**src/rtl/cpu_pkg.sv**
```systemverilog
// Shared definitions for the CPU fetch unit: FSM encodings, IR field layout,
// offset field widths and the default reset PC.
package cpu_pkg;

  localparam logic [1:0] ST_FETCH = 2'd0;
  localparam logic [1:0] ST_EXEC  = 2'd1;
  localparam logic [1:0] ST_HALT  = 2'd2;

  localparam int OPC_MSB = 15;
  localparam int OPC_LSB = 11;

  localparam int OFF11_W = 11;
  localparam int OFF8_W  = 8;
  localparam int OFF5_W  = 5;

  localparam logic [15:0] DEFAULT_RESET_PC = 16'h0000;

endpackage

```
**src/rtl/fetch_offset_sext.sv**
```systemverilog
// Sign-extends the IR offset field selected by the controller to 16 bits.
// Priority among selects is 11-bit > 8-bit > 5-bit; no select yields zero.
module fetch_offset_sext
  import cpu_pkg::*;
(
  input  logic [10:0] ir_low,
  input  logic        sel11,
  input  logic        sel8,
  input  logic        sel5,
  output logic [15:0] off16
);

  // Priority mux over the three sign-extended offset widths.
  always_comb begin
    off16 = 16'h0000;
    if (sel11) begin
      off16 = {{(16 - OFF11_W){ir_low[OFF11_W-1]}}, ir_low[OFF11_W-1:0]};
    end else if (sel8) begin
      off16 = {{(16 - OFF8_W){ir_low[OFF8_W-1]}}, ir_low[OFF8_W-1:0]};
    end else if (sel5) begin
      off16 = {{(16 - OFF5_W){ir_low[OFF5_W-1]}}, ir_low[OFF5_W-1:0]};
    end else begin
      off16 = 16'h0000;
    end
  end

endmodule

```
**src/rtl/cpu_fetch_unit.sv**
```systemverilog
// Instruction fetch unit: FETCH/EXEC/HALT sequencing, PC and IR registers.
// Optional fetch-ack timeout enabled by defining FETCH_TIMEOUT_EN.
module cpu_fetch_unit
  import cpu_pkg::*;
#(
  parameter logic [15:0] RESET_PC       = DEFAULT_RESET_PC,
  parameter int          TIMEOUT_CYCLES = 16
) (
  input  logic        clk,
  input  logic        rst_n,
  output logic        imem_req,
  output logic [15:0] imem_addr,
  input  logic [15:0] imem_rdata,
  input  logic        imem_ack,
  input  logic        ldPC2,
  input  logic        ldPCz,
  input  logic        ldOff11to16,
  input  logic        ldOff8to16,
  input  logic        ldOff5to16,
  output logic [15:0] instr,
  output logic [4:0]  opcode,
  output logic [15:0] off16,
  output logic [15:0] pc,
  output logic        instr_valid,
  output logic        fetch_err
);

  logic [1:0]  state_r, state_s;
  logic [15:0] pc_r, pc_s;
  logic [15:0] ir_r, ir_s;
  logic        req_r, req_s;
  logic        valid_r, valid_s;
  logic [15:0] off16_s;
  logic [15:0] seq_pc_s;
  logic [15:0] branch_pc_s;
  logic        timeout_hit_s;

  fetch_offset_sext u_sext (
    .ir_low (ir_r[10:0]),
    .sel11  (ldOff11to16),
    .sel8   (ldOff8to16),
    .sel5   (ldOff5to16),
    .off16  (off16_s)
  );

  assign seq_pc_s    = pc_r + 16'd2;
  assign branch_pc_s = seq_pc_s + {off16_s[14:0], 1'b0};

`ifdef FETCH_TIMEOUT_EN
  logic [15:0] cnt_r;
  logic        err_r;

  assign timeout_hit_s = (state_r == ST_FETCH) && req_r && !imem_ack &&
                         (cnt_r == 16'(TIMEOUT_CYCLES - 1));

  // Counts unacknowledged request cycles; cleared outside an active fetch.
  always_ff @(posedge clk or negedge rst_n) begin
    if (!rst_n) begin
      cnt_r <= 16'h0000;
    end else if ((state_r == ST_FETCH) && req_r && !imem_ack) begin
      cnt_r <= cnt_r + 16'd1;
    end else begin
      cnt_r <= 16'h0000;
    end
  end

  // Sticky timeout flag, cleared only by reset.
  always_ff @(posedge clk or negedge rst_n) begin
    if (!rst_n) begin
      err_r <= 1'b0;
    end else if (timeout_hit_s) begin
      err_r <= 1'b1;
    end else begin
      err_r <= err_r;
    end
  end

  assign fetch_err = err_r;
`else
  logic [15:0] unused_timeout_s;

  assign unused_timeout_s = 16'(TIMEOUT_CYCLES);
  assign timeout_hit_s    = 1'b0;
  assign fetch_err        = 1'b0;
`endif

  // Next-state logic. req_r starts low out of reset so the first request
  // appears one cycle after rst_n deasserts; acks are ignored until then.
  always_comb begin
    state_s = state_r;
    pc_s    = pc_r;
    ir_s    = ir_r;
    req_s   = req_r;
    valid_s = 1'b0;
    case (state_r)
      ST_FETCH: begin
        if (!req_r) begin
          req_s = 1'b1;
        end else if (imem_ack) begin
          ir_s    = imem_rdata;
          state_s = ST_EXEC;
          req_s   = 1'b0;
          valid_s = 1'b1;
        end else if (timeout_hit_s) begin
          state_s = ST_HALT;
          req_s   = 1'b0;
        end else begin
          req_s = 1'b1;
        end
      end
      ST_EXEC: begin
        if (ldPCz) begin
          pc_s    = branch_pc_s;
          state_s = ST_FETCH;
          req_s   = 1'b1;
        end else if (ldPC2) begin
          pc_s    = seq_pc_s;
          state_s = ST_FETCH;
          req_s   = 1'b1;
        end else begin
          state_s = ST_HALT;
          req_s   = 1'b0;
        end
      end
      ST_HALT: begin
        req_s = 1'b0;
      end
      default: begin
        state_s = ST_HALT;
        req_s   = 1'b0;
      end
    endcase
  end

  // State, PC, IR and output registers.
  always_ff @(posedge clk or negedge rst_n) begin
    if (!rst_n) begin
      state_r <= ST_FETCH;
      pc_r    <= RESET_PC;
      ir_r    <= 16'h0000;
      req_r   <= 1'b0;
      valid_r <= 1'b0;
    end else begin
      state_r <= state_s;
      pc_r    <= pc_s;
      ir_r    <= ir_s;
      req_r   <= req_s;
      valid_r <= valid_s;
    end
  end

  assign imem_req    = req_r;
  assign imem_addr   = pc_r;
  assign pc          = pc_r;
  assign instr       = ir_r;
  assign opcode      = ir_r[OPC_MSB:OPC_LSB];
  assign off16       = off16_s;
  assign instr_valid = valid_r;

endmodule
```
**config.mk**
```make
export PLATFORM = asap7
export DESIGN_NAME = cpu_fetch_unit
export DESIGN_NICKNAME = d
export VERILOG_FILES = /design/src/rtl/cpu_pkg.sv /design/src/rtl/fetch_offset_sext.sv /design/src/rtl/cpu_fetch_unit.sv
export SDC_FILE = /design/constraint.sdc
export NUM_CORES = 1
export LEC_CHECK = 0
export ABC_AREA = 1
export CORE_AREA = 1 1 12.3 12.5
export CORNER = BC
export DETAILED_ROUTE_END_ITERATION = 10
export DIE_AREA = 0 0 13.3 13.5
export DONT_BUFFER_PORTS = 1
export GPL_TIMING_DRIVEN = 0
export PLACE_DENSITY_LB_ADDON = 0.25
export RECOVER_POWER = 25
export REMOVE_ABC_BUFFERS = 1
export SYNTH_ARGS = -nofsm -noshare
export SYNTH_HDL_FRONTEND = slang
export SYNTH_SLANG_ARGS = --single-unit
```
**constraint.sdc**
```tcl
# times in ps, capacitances in fF
create_clock -name clk -period 445 [get_ports clk]
set_input_delay 89 -clock clk [delete_from_list [all_inputs] [get_ports clk]]
set_output_delay 89 -clock clk [all_outputs]
set_load 2 [all_outputs]
```
* Yosys cells after proc, flatten, opt, wreduce, memory -nomap -nowiden
Index checks and enable logic that the tools add are counted.
** Word-level totals
- Word-level logic and storage cells :: 35
- Bits in registers :: 36
- Input port bits :: 24
** Cells by class
- Multiplexer cells :: 18
- Equal/unequal tests :: 4
- Bitwise operators :: 1
- Reductions and logical operators :: 5
- Add/subtract/negate cells :: 2
** Operators with widths (number)
- $mux W16 :: 5
- $add A16 B16 Y16 :: 1
- $add A16 B2 Y16 const B :: 1
- $mux W2 :: 4
- $mux W1 :: 7
- $pmux W2 S3 :: 1
- $reduce_and A3 Y1 :: 2
- $ne A2 B2 Y1 const B :: 2
- $eq A2 B1 Y1 const B :: 1
- $eq A2 B2 Y1 const B :: 1
- $logic_not A2 Y1 :: 1
- $pmux W1 S2 :: 1
- $reduce_and A2 Y1 :: 1
- $reduce_bool A2 Y1 :: 1
- $not A1 Y1 :: 1

* Longest topological paths before layout
- Depth in word-level cells :: 5
- Depth in mapped cells :: 15
- Mapped depth without buffers :: 15

* Cells and area by module
Synthesis repeated with hierarchy kept, for this count alone.
** Second synthesis, totals
- Cell total of the unflattened synthesis :: 418
- Area total of the unflattened synthesis :: 49.324 um^2
** Modules (own cells, without submodules)
- cpu_fetch_unit :: instances 1, sequential area each 13.268 um^2, area an instance 46.277 um^2, cells each 384
- fetch_offset_sext :: instances 1, sequential area each 0.000 um^2, area an instance 3.047 um^2, cells each 34

* Worst setup path before layout
No wires, ideal clock.
- Path kind :: input port to flip-flop
- Start :: input ldOff8to16
- End :: register pc_r[15] (netlist: imem_addr[15])
- Cell stages on the path :: 13
- Path buffers :: 1
- Path slack :: 153.5 ps
- Library setup time :: 15.2 ps
- Required time :: 429.8 ps
- Arrival :: 276.3 ps
- Path through :: NOR2x2 > NAND3x2 > AND3x1 > BUFx6f > XOR2x2 > NOR2x2 > NAND2x2 > INVx2 > NAND2x2 > INVx2 > OAI21x1 > AOI21x1 > OAI21x1
** Between the ends
- Cells in the longest elaborated chain, start to end :: 4
** Ends and longest elaborated chain
- from (decl) :: line cpu_fetch_unit.sv:18 : input logic ldOff8to16,
- $mux W16 :: line fetch_offset_sext.sv:18 : end else if (sel8) begin
- $mux W16 :: line fetch_offset_sext.sv:16 : if (sel11) begin
- $add A16 B16 Y16 :: line cpu_fetch_unit.sv:47 : assign branch_pc_s = seq_pc_s + {off16_s[14:0], 1'b0};
- $mux W16 :: line cpu_fetch_unit.sv:112 : if (ldPCz) begin
- to (signal assigned) :: line cpu_fetch_unit.sv:145 : pc_r <= pc_s;
- to (decl) :: line cpu_fetch_unit.sv:29 : logic [15:0] pc_r, pc_s;
No other way between the ends.
A chain may end at the register's enable or synchronous reset.

* Worst setup path in the final report
- Start :: input ldOff8to16
- End :: register pc_r[14] (netlist: imem_addr[14])
** Between the ends
- Cells in the longest elaborated chain, start to end :: 4
** Ends and longest elaborated chain
- $mux W16 :: line fetch_offset_sext.sv:18
- $mux W16 :: line fetch_offset_sext.sv:16
- via off16[10] :: line cpu_fetch_unit.sv:22 : output logic [15:0] off16,
- $add A16 B16 Y16 :: line cpu_fetch_unit.sv:47
- $mux W16 :: line cpu_fetch_unit.sv:112
The timed path passes the listed nets, and every way through them passes these cells.

==> impl_metrics.env <==
export IMPL_period_needed_ps=308
export IMPL_holdBufCountCts=0
export IMPL_setup_viol=0
export IMPL_root_buffer="BUFx4"
export IMPL_multiInputGateArea_um2=29.9
export IMPL_clock_latency_ps=43
export IMPL_h_tree_depth=2
export IMPL_hold_viol=0
export IMPL_synth_simple_area_share=0.288
export IMPL_drt_wl_total_um=947
export IMPL_tightest_slew_ps=141
export IMPL_start_util=0.387
export IMPL_cp_end_kind="flip-flop"
export IMPL_core_rowCount=42
export IMPL_antenna_cells=0
export IMPL_p_leak_nw=31.4
export IMPL_clkSinkCount=35
export IMPL_setup_ws_ps=137
export IMPL_synth_xor_area_frac=0.0822
export IMPL_syn_inst=412
export IMPL_start_kind="primary input"
export IMPL_port_buffers=0
export IMPL_yosys_warnings=1
export IMPL_die_area_um2=180
export IMPL_clockBufferDepth=2
export IMPL_path_cells="NOR2x2 -> NAND3x2 -> AND3x1 -> INVx5 -> NAND3x1 -> NAND2x2 -> NOR2x1 -> NAND2x1 -> AOI21x1 -> NOR2x1 -> NAND2x1 -> AOI21x1 -> OAI21x1"
export IMPL_synth_compound_area_frac=0.223
export IMPL_ys_types=33
export IMPL_vias=3138
export IMPL_slew_headroom=0.558
export IMPL_ys_ff_latch=35
export IMPL_post_route_period_util=0.691
export IMPL_rsz0062_at_grt="no"
export IMPL_final_common_cell="INVx1"
export IMPL_seq_area_um2=13.3
export IMPL_fin_tns_setup_ps=0
export IMPL_r2r_start="instr[7]$_DFFE_PN0P_"
export IMPL_drc_errors=0
export IMPL_worstPathArrival_ps=337
export IMPL_fmax_mhz=3250
export IMPL_grt_max_degree=36
export IMPL_layout_common_cells="60 x INVx1, 37 x NAND2x1, 35 x DFFASRHQNx1, 35 x TIEHIx1, 34 x AO21x1"
export IMPL_r2r_end="imem_addr[14]$_DFFE_PN0P_"
export IMPL_cts_resized=0
export IMPL_syn_area_um2=49.3
export IMPL_die_h_um=13.5
export IMPL_cp_max_fo=10
export IMPL_power_density_nw_per_um2=3130
export IMPL_cts_setup_buffers=0
export IMPL_drtIter0Drc=53
export IMPL_track_usage=0.0667
export IMPL_dp_worst_setup_slack_ps=93.1
export IMPL_ys_seq_area_frac=0.269
export IMPL_synth_comb_area_leader="simple AND/OR/NAND/NOR gates"
export IMPL_die_w_um=13.3
export IMPL_ioPinCount=96
export IMPL_grt_pass1_vias=3068
export IMPL_cts_tree="built"
export IMPL_dr_pass1_iters=3
export IMPL_dp_cells=495
export IMPL_max_cap_violations=0
export IMPL_core_um2=127
export IMPL_finalNonFillerCells=503
export IMPL_syn_area_per_cell_um2=0.120
export IMPL_skew_ps=3.06
export IMPL_drv_slew=0
export IMPL_route_detailed_wl_per_inst_um=1.88
export IMPL_worstPathRequired_ps=474
export IMPL_nNetsFinal=443
export IMPL_status="completed"
export IMPL_vdd_ir_drop_max_mv=1.73
export IMPL_cts_made_buffers=5
export IMPL_gr_total_overflow=0
export IMPL_drive_above_1_share=0.208
export IMPL_setup_worst_path_start="ldOff8to16"
export IMPL_hold_class="in -> async"
export IMPL_nFillCells=693
export IMPL_slowest_delay_ps=54
export IMPL_area_growth_pct=4.11
export IMPL_grt_pass1_wl_mm=1.54
export IMPL_crit_type="in -> reg"
export IMPL_viasPerCell=6.24
export IMPL_gp_congestion=0.539
export IMPL_ff2ff_path_depth=13
export IMPL_postRouteAntennaNets=0
export IMPL_clk_pin_slew_ps=19
export IMPL_synthAdderAreaFrac=0.0121
export IMPL_crit_slowest_cell="AND3x1"
export IMPL_rrSetupSlack_ps=140
export IMPL_place_hpwl_um=769
-- report_power, final --
part / internal (W) / switching [W] / leakage, nW
Clock: 0.0000317 / 0.0000495 / 0.593
Sequential: 0.0000717 / 0 / 3.72
Combinational: 0.00000117 / 0.00000667 / 27.0
Total: 0.000105 / 0.0000561 / 31.4
-- synthesized netlist by cell type (all sizes together) --
| cell type | instances | area, um2 |
|---|---|---|
| NAND3 | 11 | 2.03 |
| NOR2 | 45 | 4.64 |
| BUF | 37 | 2.78 |
| AO22 | 1 | 0.131 |
| FA | 1 | 0.204 |
| OAI22 | 6 | 0.875 |
| AND3 | 20 | 1.75 |
| AO21 | 34 | 2.97 |
| INV | 71 | 3.32 |
| DFFASRHQN | 35 | 13.3 |
| TIEHI | 1 | 0.0437 |
| AND2 | 15 | 1.37 |
| AOI21 | 27 | 3.15 |
| NAND2 | 44 | 4.26 |
| OAI21 | 27 | 3.15 |
| OA21 | 6 | 0.612 |
| MAJ | 3 | 0.394 |
| NOR3 | 1 | 0.160 |
| XNOR2 | 4 | 0.671 |
| XOR2 | 21 | 3.38 |
| OA211 | 1 | 0.117 |
| TIELO | 1 | 0.0437 |
-- worst max path at each step --
stage                                end  slack, ps  depth (start not counted)
4_1_cts        imem_addr[14]$_DFFE_PN0P_        139                         13
2_1_floorplan  imem_addr[14]$_DFFE_PN0P_        122                         13
3_3_place_gp   imem_addr[14]$_DFFE_PN0P_         95                         13
6_report       imem_addr[14]$_DFFE_PN0P_        137                         13
3_5_place_dp   imem_addr[14]$_DFFE_PN0P_         93                         13
5_1_grt        imem_addr[14]$_DFFE_PN0P_        124                         13
-- routing by layer --
layer / global-route usage / wire length, um
M7: 0 / 0
M6: 0 / 0
M5: 0.0202 / 49
M4: 0.0322 / 86
M3: 0.138 / 463
M2: 0.135 / 347
-- sequential cells by signal (all words and copies together) (netlist names) --
signal       count
instr           16
imem_req         1
state_r          2
imem_addr       15
instr_valid      1
-- worst max-delay path: cells and delay by family --
| family | cells | cell delay (ps) |
|---|---|---|
| compound gates | 3 | 35 |
| simple gates | 9 | 174 |
| buf+inv | 1 | 26 |
-- final cells by class --
class / instances / area share
Tap cell: 84 / 0.0477
Inverter: 71 / 0.0647
Sequential cell: 35 / 0.258
Multi-Input combinational cell: 267 / 0.581
Tie cell: 38 / 0.0324
Clock inverter: 3 / 0.00539
Clock buffer: 5 / 0.00994
-- cells by family (layout without fill, tap and decap cells) --
| family | count (synthesis) | in the layout |
|---|---|---|
| XOR/XNOR | 25 | 25 |
| AO/OA/AOI/OAI | 102 | 102 |
| adder cells (fa/ha/maj) | 4 | 4 |
| flip-flops | 35 | 35 |
| buffers and inverters | 108 | 79 |
| AND/OR/NAND/NOR | 136 | 136 |
| other | 2 | 38 |
-- per-stage QoR --
step | hold WS [ps] | instance area (um2) | utilization | total power (W)
final | 25.8 | 51.4 | 0.403 | 0.000161
after global routing | 23.4 | 51.4 | 0.403 | 0.000167
after CTS | 25.6 | 51.4 | 0.403 | 0.000163
after detailed placement | 41.3 | 50.6 | 0.397 | 0.0000819
after global placement | 41.1 | 50.6 | 0.397 | 0.0000818
after floorplan | 39.9 | 48.1 | - | 0.0000813
(Power assumes the default switching activity.)
